`src/rtl/instr_exec_unit.sv`:
```
// Instruction execute unit: 16-entry program store, fetch/execute pipeline on an
// accumulator, and a sticky halt request back to the program counter.
module instr_exec_unit #(
  parameter int unsigned ADDR_W  = 4,
  parameter int unsigned DATA_W  = 8,
  parameter logic [3:0]  HALT_OP = 4'hF
) (
  input  logic              iClk,
  input  logic              iReset,
  input  logic [ADDR_W-1:0] iAddress,
  input  logic              iWrEn,
  input  logic [ADDR_W-1:0] iWrAddr,
  input  logic [DATA_W-1:0] iWrData,
  output logic              oStop,
  output logic [DATA_W-1:0] oAcc,
  output logic              oRetire,
  output logic [3:0]        oOpcode
);

  localparam int unsigned DEPTH = 2 ** ADDR_W;

  typedef enum logic {
    RUN,
    HALTED
  } state_t;

  state_t            state, state_n;
  logic [DATA_W-1:0] mem [DEPTH];
  logic [DATA_W-1:0] ir, ir_n;
  logic              fv, fv_n;
  logic [DATA_W-1:0] acc_n;
  logic              stop_n;
  logic              retire_n;
  logic [3:0]        opcode_n;
  logic [DATA_W-1:0] alu;
  logic [3:0]        op;
  logic [DATA_W-1:0] imm;

  assign op  = ir[7:4];
  assign imm = {{(DATA_W-4){1'b0}}, ir[3:0]};

  // Program store; the read below sees pre-write contents on a same-address write.
  always_ff @(posedge iClk or negedge iReset) begin
    if (!iReset) begin
      for (int unsigned i = 0; i < DEPTH; i++) begin
        mem[i] <= '0;
      end
    end else if (iWrEn) begin
      mem[iWrAddr] <= iWrData;
    end
  end

  always_comb begin
    alu = oAcc;
    case (op)
      4'h1:    alu = imm;
      4'h2:    alu = oAcc + imm;
      4'h3:    alu = oAcc - imm;
      4'h4:    alu = oAcc & imm;
      4'h5:    alu = oAcc | imm;
      4'h6:    alu = oAcc ^ imm;
      4'h7:    alu = oAcc << ir[2:0];
      4'h8:    alu = oAcc >> ir[2:0];
      default: alu = oAcc;
    endcase
  end

  always_comb begin
    state_n  = state;
    ir_n     = ir;
    fv_n     = fv;
    acc_n    = oAcc;
    stop_n   = oStop;
    retire_n = 1'b0;
    opcode_n = oOpcode;
    case (state)
      RUN: begin
        ir_n = mem[iAddress];
        fv_n = 1'b1;
        if (fv) begin
          retire_n = 1'b1;
          opcode_n = op;
          // HALT wins over the ALU decode and squashes the fetch in flight.
          if (op == HALT_OP) begin
            state_n = HALTED;
            stop_n  = 1'b1;
            fv_n    = 1'b0;
          end else begin
            acc_n = alu;
          end
        end
      end
      HALTED: begin
        fv_n = 1'b0;
      end
      default: begin
        state_n = RUN;
      end
    endcase
  end

  always_ff @(posedge iClk or negedge iReset) begin
    if (!iReset) begin
      state   <= RUN;
      ir      <= '0;
      fv      <= 1'b0;
      oAcc    <= '0;
      oStop   <= 1'b0;
      oRetire <= 1'b0;
      oOpcode <= '0;
    end else begin
      state   <= state_n;
      ir      <= ir_n;
      fv      <= fv_n;
      oAcc    <= acc_n;
      oStop   <= stop_n;
      oRetire <= retire_n;
      oOpcode <= opcode_n;
    end
  end

endmodule

```
`config.mk`:
```
export PLATFORM = ihp-sg13g2
export DESIGN_NAME = instr_exec_unit
export DESIGN_NICKNAME = d
export VERILOG_FILES = /design/src/rtl/instr_exec_unit.sv
export SDC_FILE = /design/constraint.sdc
export NUM_CORES = 1
export LEC_CHECK = 0
export ABC_AREA = 1
export BUFFER_PORTS_ARGS = -buffer_cell sg13g2_buf_2
export CAP_MARGIN = 30
export CORE_AREA = 24 24 180 183
export DETAILED_ROUTE_END_ITERATION = 8
export DIE_AREA = 0 0 204 207
export MAX_ROUTING_LAYER = Metal4
export PLACE_DENSITY = 0.91
export SYNTH_ARGS = -nofsm -noshare
export SYNTH_HDL_FRONTEND = slang
export SYNTH_SLANG_ARGS = --single-unit
```
`constraint.sdc`:
```
create_clock -name iClk -period 1.74 [get_ports iClk]
set_clock_uncertainty 0.05 [all_clocks]
set_input_delay 0.174 -clock iClk [delete_from_list [all_inputs] [get_ports iClk]]
set_output_delay 0.174 -clock iClk [all_outputs]
set_load 0.02 [all_outputs]
```
==> results of run 1 <==
==> synthesized netlist by cell type (6+ instances only) <==
cell / count / area (um^2)
a22oi_1: 11 / 119.3
a21oi_1: 103 / 934.4
o21ai_1: 213 / 1932
nand2_2: 8 / 87.09
nor2_1: 79 / 573.4
nand3_1: 29 / 263.1
nand2_1: 159 / 1154
inv_1: 90 / 489.9
xnor2_1: 6 / 87.09
a21o_1: 13 / 165.1
and2_1: 9 / 81.65
dfrbpq_1: 152 / 7446
buf_1: 61 / 442.7
nor3_1: 17 / 154.2
nand2b_1: 13 / 117.9
==> cell type report <==
type,instances,area share [%]
clock buffers,49,8.873
clock inverters,8,0.2569
inverters,94,3.083
multi-input cells,684,35.30
flip-flops and latches,152,43.94
repair buffers,173,8.552
==> cell families after synthesis <==
kind of cell,after synthesis
buffers and inverters,160
multiplexers,3
AND/OR/NAND/NOR,329
flip-flops,152
AO/OA/AOI/OAI,346
XOR/XNOR,6
==> state kept, by name, indices dropped and copies added, names as in the netlist <==
register and count:
mem 128, ir 8, oAcc 8, oOpcode 4
fv 1, oRetire 1, oStop 1, state 1
==> worst max-delay path: stages, from the launching register on <==
cell,delay (ps)
dfrbpq_2,210
inv_4,40
nor2_2,100
nand3_1,120
buf_4,120
nand2_2,30
nand2_2,70
nand3_1,80
a21oi_2,90
o21ai_1,170
nand2_2,90
nand3_1,90
nand3_1,130
nand2_2,70
a21oi_2,60
o21ai_1,60
a21oi_2,70
==> path summary, 6_finish.rpt <==
kind / from / end / cells after the start
setup / recovery: ir[5]$_DFFE_PN0N_ / oAcc[6]$_DFFE_PN0P_ / 16
hold / removal: iAddress[3] / ir[7]$_DFFE_PN0N_ / 4
setup reg to reg: ir[5]$_DFFE_PN0N_ / oAcc[6]$_DFFE_PN0P_ / 16
hold reg to reg: mem[114]$_DFFE_PN0P_ / mem[114]$_DFFE_PN0P_ / 2
max in group asynchronous: iReset / oOpcode[2]$_DFFE_PN0P_ / 5
min in group asynchronous: iReset / mem[35]$_DFFE_PN0P_ / 2
==> metal layers <==
layer | wire length [um] | share of wire (%) | vias up | global-route usage (%)
Metal2 | 15420 | 50 | 3623 | 25.56
Metal3 | 12380 | 41 | 511 | 13.72
Metal5 | 0 | 0 | - | -
Metal1 | - | - | 3759 | -
Metal4 | 2748 | 9.0 | 0 | 0.8569
==> metrics by stage <==
step / util, % / TNS (ps)
after floorplan: - / 0
after global placement: 62.75 / 0
after detailed placement: 62.75 / -172.1
after CTS: 69.85 / 0
after global routing: 70.12 / -239.0
final: 70.12 / -25.67
==> report_power, final <==
| group | internal (mW) | switching, mW | total (mW) |
|---|---|---|---|
| clock | 2.74 | 1.21 | 3.94 |
| combinational | 1.06 | 1.80 | 2.86 |
| sequential | 5.88 | 0.401 | 6.28 |
==> what timing repair did <==
item | in CTS | in global routing
resized for setup | 0 | 2
pin swaps | 2 | 9
endpoints found under the hold margin | 10 | 0
setup buffers | 2 | 8
hold buffers | 9 | 0
endpoints found under the setup margin | 3 | 3
==> results.cfg, run 1 <==
[run_status]
status = complete, but fails checks
violations = max-fanout violations, negative setup slack

[sta]
setup_violations = 1
tightest_slew_ps = 361.8
whs_ps = 82.31
relSlewSlack_pct = 85.57
layout_setup_ws_ps = -25.67
hold_viol = 0
rsz0062_at_grt = true
maxSlewViolCount = 0
period_needed_ps = 1766
max_freq_mhz = 566.4
period_share_pct = 101.5
drv_fanout = 1

[drt]
drtIter0Drc = 727
routedWlPerCell_um = 26.33
drt_drc_violations_left = 0
dr.pass1.iters = 5
vias = 7893
antenna_left = 0
avgViaCountPerCell = 6.804
wl_um = 30550

[clock_tree]
clk_pin_slew_worst_paths_ps = 30
h-tree-depth = 5
clk_latency_ps = 370
cts_tree = built
clockBufferDepth = 3
cts.sinks = 152
cts-root-buf = buf_8
cts_made_buffers = 49

[setup_path]
path_class = flop to flop
cp.arrival_ps = 1960
crit_fanout = 5
rrSetupSlack_ps = -30
cp-end-kind = flop
start_kind = flop
crit_required_ps = 1940

[synth]
synthMuxAreaShare_pct = 0.3758
synth_comb_area_leader = compound AO/OA/AOI/OAI gates
synth_compound_area_share_pct = 22.36
ys_seq_elements = 152
postSynthCellCount = 996
synthFlopType = dfrbpq_1
synth.distinct_cells = 30
avgSynthCellArea_um2 = 14.54
seq_area_frac_synth_pct = 51.41
synth_warnings = 1
synth_nets = 1015
netlist_area_mm2 = 0.01448
synth-xor-area-share_pct = 0.6013
synthSimpleGateAreaFrac_pct = 17.94

[global_route]
antenna_found_initial = 0
grt_pass1_wl_um = 47890
grt_pass1_vias = 7250
grt_usage_pct = 13.41
grt.overflow.total = 0
grt_max_degree = 17

[placement]
preCtsSetupSlack_ps = -94.45
place_hpwl_um = 21550
placed_cells = 1084
portBuffers = 32
place.gp.congestion = 0.6297
postPlaceCellArea_mm2 = 0.01517

[finish]
nFillCells = 1044
nets = 1173
final_common_cell = o21ai_1
mostFrequentLayoutCells = o21ai_1, nand2_1, dfrbpq_1
multiInputGateArea_mm2 = 0.005984
syn2layout_area_growth_pct = 17.04
diodes = 0
seqCellArea_mm2 = 0.007448
final_cells = 1160
drive_above_1_share_pct = 9.397
fin_area_mm2 = 0.01695

[run]
cap_violations = 0

[floorplan]
start_util_pct = 59.91
nWellTaps = 0
core-area_mm2 = 0.02418
dieArea_mm2 = 0.04223
die_x_um = 204
fp-row-count = 41
fp.dieH_um = 207
io_pins = 33

[power_and_ir_drop]
powerDensity_mw_per_mm2 = 771.6
p_leak_nw = 582.5
ir_drop_mv = 12.13
fin_total_pwr_mw = 13.08

[hold_path]
hold_path.class = primary input to flop
No activity file was read; power rests on OpenSTA's default activity.
==> run 2, diff against run 1 <==
--- a/config.mk
+++ b/config.mk
@@ -6,7 +6,7 @@
 export NUM_CORES = 1
 export LEC_CHECK = 0
 export ABC_AREA = 1
-export BUFFER_PORTS_ARGS = -buffer_cell sg13g2_buf_2
+export BUFFER_PORTS_ARGS = -buffer_cell sg13g2_buf_1
 export CAP_MARGIN = 30
 export CORE_AREA = 24 24 180 183
 export DETAILED_ROUTE_END_ITERATION = 8
==> results.cfg, run 2 (synthesis gave the netlist of run 1 again) <==
[setup_path]
reg2reg_depth = 16
slowest_stage = dfrbpq_2
crit_required_ps = 1940
crit_family = simple AND/OR/NAND/NOR gates
cp-end-kind = flop
crit_fanout = 4
crit_cells = 16
path_buf_inv = 2
rr_startpoint = ir[5]$_DFFE_PN0N_
start_kind = flop
rrSetupSlack_ps = -50
timing.rr.end = oAcc[6]$_DFFE_PN0P_
crit_start = ir[5]$_DFFE_PN0N_
cpPeakStageDelay_ps = 200
path_class = flop to flop
crit_chain = inv_4, nor2_2, nand3_1, buf_2, nand2_2, nand2_2, nand3_1, a21oi_2, o21ai_1, nand2_2, nand3_1, nand3_1, nand2_2, a21oi_2, o21ai_1, a21oi_2
worstSetupEndpoint = oAcc[6]$_DFFE_PN0P_
cp.arrival_ps = 1990

[drt]
wl_um = 30970
avgViaCountPerCell = 6.810
dr.pass1.iters = 5
antenna_left = 0
drt_drc_violations_left = 0
routedWlPerCell_um = 26.63
vias = 7920
drtIter0Drc = 651

[global_route]
top_usage_layer = Metal2
grt_usage_pct = 13.61
grt.metal2_usage_pct = 25.74
grt_pass1_vias = 7448
grt_max_degree = 17
grtUsagemetal4_pct = 0.9415
grt.overflow.total = 0
antenna_found_initial = 0
grt_pass1_wl_um = 48770
metal3_usage_pct = 14.03

[floorplan]
nWellTaps = 0
die_x_um = 204
io_pins = 33
dieArea_mm2 = 0.04223
start_util_pct = 59.91
fp.dieH_um = 207
core-area_mm2 = 0.02418
fp-row-count = 41

[power_and_ir_drop]
ir_drop_mv = 12.31
p_leak_nw = 591.8
powerDensity_mw_per_mm2 = 771.5

[finish]
drive_above_1_share_pct = 7.223
top_register = mem
final_cells = 1163
nFillCells = 1019
syn2layout_area_growth_pct = 16.75
nets = 1176
top_regs = mem: 128 flops, ir: 8 flops, oAcc: 8 flops
fin_area_mm2 = 0.01691
mostFrequentLayoutCells = o21ai_1, nand2_1, buf_1
diodes = 0
final_common_cell = o21ai_1
largest_reg_flops = 128

[placement]
placed_cells = 1085
portBuffers = 32
postPlaceCellArea_mm2 = 0.01512
place.gp.congestion = 0.6040
place_hpwl_um = 21490

[sta]
period_needed_ps = 1788
tightest_slew_ps = 340.3
setup_violations = 2
whs_ps = 108.6
rsz0062_at_grt = true
maxSlewViolCount = 0
drv_fanout = 1
fin_setup_tns_ps = -74.10
relSlewSlack_pct = 86.43
hold_viol = 0
max_freq_mhz = 559.4
layout_setup_ws_ps = -47.63
period_share_pct = 102.7

[clock_tree]
cts.sinks = 152
h-tree-depth = 5
cts-root-buf = buf_8
clk_latency_ps = 370
cts_tree = built
clk_pin_slew_worst_paths_ps = 30
cts_made_buffers = 49
clockBufferDepth = 3

[run_status]
status = complete, but fails checks
violations = max-fanout violations, negative setup slack

[run]
cap_violations = 0

[hold_path]
hold_path.class = primary input to flop
## run 2: what timing repair did
action	CTS	global route
setup buffers	4	9
resized for setup	0	3
endpoints found under the hold margin	8	0
cloned	0	0
hold buffers	8	0
pin swaps	3	12
setup endpoints to repair	3	5
## run 2: layout make-up
type | instances | area (um^2) | area share, %
clock buffers | 49 | 1504 | 8.895
clock inverters | 8 | 43.55 | 0.2575
inverters | 94 | 522.5 | 3.090
multi-input cells | 684 | 5984 | 35.39
flip-flops and latches | 152 | 7448 | 44.05
repair buffers | 176 | 1408 | 8.326
## run 2: per-layer routing
metal | share of wire, % | wire (um) | vias up
Metal5 | 0 | 0 | -
Metal4 | 10 | 3233 | 0
Metal3 | 41 | 12640 | 506
Metal2 | 49 | 15100 | 3646
Metal1 | - | - | 3768
## run 2: how the worst min path moves through the flow
stage | start | to | depth (start not counted)
6_report | iWrEn | mem[106]$_DFFE_PN0P_ | 4
5_1_grt | iWrEn | mem[106]$_DFFE_PN0P_ | 4
4_1_cts | iWrEn | mem[106]$_DFFE_PN0P_ | 4
3_5_place_dp | mem[105]$_DFFE_PN0P_ | mem[105]$_DFFE_PN0P_ | 2
3_3_place_gp | mem[106]$_DFFE_PN0P_ | mem[106]$_DFFE_PN0P_ | 2
2_1_floorplan | iReset | fv$_DFF_PN0_ | 0
## run 2: power by group
group / switching, mW / internal [mW]
logic: 1.80 / 1.04
clock network: 1.21 / 2.74
registers: 0.393 / 5.88
## run 2: worst register-to-register path: stages, from the launching register on
cell and delay, ps:
dfrbpq_2 200, inv_4 40, nor2_2 80, nand3_1 160, buf_2 130, nand2_2 30
nand2_2 70, nand3_1 80, a21oi_2 100, o21ai_1 190, nand2_2 80, nand3_1 90
nand3_1 120, nand2_2 70, a21oi_2 60, o21ai_1 60, a21oi_2 70
## run 2: per-stage QoR
step | worst slack [ps] | utilization, % | power (mW)
3_5_place_dp | -84.76 | 62.54 | 8.845
3_3_place_gp | 42.58 | 62.54 | 8.720
5_1_grt | -190.5 | 69.94 | 13.57
2_1_floorplan | 229.2 | - | 8.158
6_report | -47.63 | 69.94 | 13.05
4_1_cts | 14.57 | 69.64 | 12.88
==> run 3, diff against run 2 <==
==> config.mk (replaced) <==
export PLATFORM = ihp-sg13g2
export DESIGN_NAME = instr_exec_unit
export DESIGN_NICKNAME = d
export VERILOG_FILES = /design/src/rtl/instr_exec_unit.sv
export SDC_FILE = /design/constraint.sdc
export NUM_CORES = 1
export LEC_CHECK = 0
export ABC_AREA = 0
export BUFFER_PORTS_ARGS = -buffer_cell sg13g2_buf_1
export CAP_MARGIN = 30
export CORE_AREA = 24 24 190 193
export DETAILED_ROUTE_END_ITERATION = 8
export DIE_AREA = 0 0 214 217
export MAX_ROUTING_LAYER = Metal4
export PLACE_DENSITY = 0.84
export SYNTH_ARGS = -nofsm -noshare
export SYNTH_HDL_FRONTEND = slang
export SYNTH_SLANG_ARGS = --single-unit
==> results.cfg, run 3 <==
[setup_path]
crit_chain = buf_2, nor2_1, nor2_1, a221oi_1, buf_8, or4_1, a22oi_1, buf_1, a21oi_1, o21ai_1, o21ai_1
reg2reg_depth = 11
path_class = flop to flop
rrSetupSlack_ps = 30
cp.arrival_ps = 1900
timing.rr.end = oAcc[4]$_DFFE_PN0P_
crit_fanout = 6
slowest_stage = or4_1
cpPeakStageDelay_ps = 260
path_buf_inv = 3
crit_family = compound AO/OA/AOI/OAI gates
cp-end-kind = flop
start_kind = flop
rr_startpoint = oAcc[1]$_DFFE_PN0P_
crit_required_ps = 1930

[finish]
fin_area_mm2 = 0.01715
drive_above_1_share_pct = 10.68
mostFrequentLayoutCells = dfrbpq_1, mux2_1, buf_1
top_register = mem
nets = 837
top_regs = mem: 128 flops, ir: 8 flops, oAcc: 8 flops
final_cells = 824
largest_reg_flops = 128
syn2layout_area_growth_pct = 15.20
final_common_cell = dfrbpq_1
diodes = 0
post-route-util_pct = 62.27

[run]
cap_violations = 0

[placement]
place.gp.congestion = 0.6558
portBuffers = 32
postPlaceCellArea_mm2 = 0.01535
placed_cells = 751
place_hpwl_um = 20610

[hold_path]
min-delay-start = iWrData[5]
hold_path.class = primary input to flop
min_to = mem[117]$_DFFE_PN0P_
holdPathStages = 2

[global_route]
metal3_usage_pct = 12.02
grt_max_degree = 17
grt_usage_pct = 11.45
grt.metal2_usage_pct = 21.52
grt.overflow.total = 0
antenna_found_initial = 0
grt_pass1_wl_um = 44880
grt_pass1_vias = 6256
top_usage_layer = Metal2
grtUsagemetal4_pct = 0.6486

[power_and_ir_drop]
ir_drop_mv = 9.043
comb_power_share_pct = 25.4
clkPwrFrac_pct = 28.5
p_sw_share_pct = 25.31
fin_total_pwr_mw = 13.85
p_seq_share_pct = 46.1
powerDensity_mw_per_mm2 = 807.4
power_switching_mw = 3.505
intPower_mw = 10.34
p_leak_nw = 796.2

[clock_tree]
cts.sinks = 152
clk_latency_ps = 370
clk_pin_slew_worst_paths_ps = 30
clockBufferDepth = 3
cts-root-buf = buf_8
cts_tree = built
cts_made_buffers = 49
h-tree-depth = 5

[synth]
synth_area_leaders = dfrbpq_1, mux2_1, mux4_1
yosysMostFrequentCell = dfrbpq_1
ys_seq_elements = 152
netlist_area_mm2 = 0.01489
seq_area_frac_synth_pct = 50.02
synth_common_cells = dfrbpq_1, mux2_1, buf_1, mux4_1, nor2_1
synth.distinct_cells = 35
synth_top_area_share_pct = 50.02
synth_warnings = 1
synth_nets = 694
synthFlopType = dfrbpq_1
avgSynthCellArea_um2 = 22.06
synth_top_area_cell = dfrbpq_1
postSynthCellCount = 675

[floorplan]
start_util_pct = 54.05
dieArea_mm2 = 0.04644
fp-row-count = 44
core-area_mm2 = 0.02754
fp.dieH_um = 217
die_x_um = 214
nWellTaps = 0
io_pins = 33

[sta]
maxSlewViolCount = 0
max_freq_mhz = 584.7
period_share_pct = 98.29
relSlewSlack_pct = 81.68
whs_ps = 29.14
setup_violations = 0
tightest_slew_ps = 459.5
drv_fanout = 1
period_needed_ps = 1710
hold_viol = 0

[drt]
routedWlPerCell_um = 35.34
wl_um = 29120
vias = 6150
drtIter0Drc = 444
drt_drc_violations_left = 0
avgViaCountPerCell = 7.464
antenna_left = 0
dr.pass1.iters = 4

[run_status]
status = complete, but fails checks
violations = max-fanout violations
[run 3: worst reg2reg max path, stage by stage, from the launching register on]
cell      delay (ps)
dfrbpq_1         230
buf_2            120
nor2_1            60
nor2_1           120
a221oi_1         140
buf_8            120
or4_1            260
a22oi_1          150
buf_1            100
a21oi_1           70
o21ai_1          100
o21ai_1           60
[run 3: kinds of logic (layout without fill, tap and decap cells)]
family | after synthesis | in the layout | share of synthesized area, %
simple gates | 145 | 145 | 8.909
xor+xnor | 7 | 7 | 0.6825
mux | 191 | 191 | 29.31
compound gates | 88 | 88 | 5.885
buf+inv | 92 | 241 | 5.192
flops | 152 | 152 | 50.02
[run 3: final cells by class]
| class | instances | area, um^2 |
|---|---|---|
| clock inverter | 8 | 43.55 |
| fill | 1223 | 10390 |
| inverter | 16 | 87.09 |
| multi-input combinational | 431 | 6693 |
| timing repair buffer | 168 | 1372 |
| sequential | 152 | 7450 |
| clock buffer | 49 | 1504 |
[run 3: power groups by stage]
stage,sequential [mW],combinational (mW),clock [mW]
after CTS,6.37,3.31,3.96
after global routing,6.45,3.78,4.11
after global placement,6.32,3.14,0
after floorplan,6.27,2.61,0
final,6.38,3.52,3.95
after detailed placement,6.39,3.25,0
[run 3: how the worst max path moves through the flow]
stage | start | end | cells past startpoint | slack [ps]
after floorplan | oAcc[1]$_DFFE_PN0P_ | oAcc[5]$_DFFE_PN0P_ | 10 | 220
final | oAcc[1]$_DFFE_PN0P_ | oAcc[4]$_DFFE_PN0P_ | 11 | 30
after global placement | ir[5]$_DFFE_PN0N_ | oAcc[6]$_DFFE_PN0P_ | 8 | 120
after CTS | ir[1]$_DFFE_PN0N_ | oAcc[3]$_DFFE_PN0P_ | 10 | 40
after global routing | ir[4]$_DFFE_PN0N_ | oAcc[4]$_DFFE_PN0P_ | 9 | -50
after detailed placement | ir[1]$_DFFE_PN0N_ | oAcc[3]$_DFFE_PN0P_ | 10 | 50
[run 3: metal layers]
metal	share of wire [%]	wire [um]
Metal2	53	15340
Metal4	6.5	1880
Metal5	0	0
Metal3	41	11900
[run 3: what timing repair did]
item                                    in CTS  in global routing
hold buffers                                 8                  0
gates resized for setup                      0                 17
hold endpoints to repair                    15                  0
setup buffers                                0                  8
endpoints found under the setup margin       0                  7
[run 3: per-stage QoR]
stage | worst slack, ps | TNS, ps
after global placement | 125.0 | 0
after global routing | -52.13 | -98.68
after floorplan | 223.3 | 0
after detailed placement | 49.76 | 0
after CTS | 39.59 | 0
final | 29.71 | 0
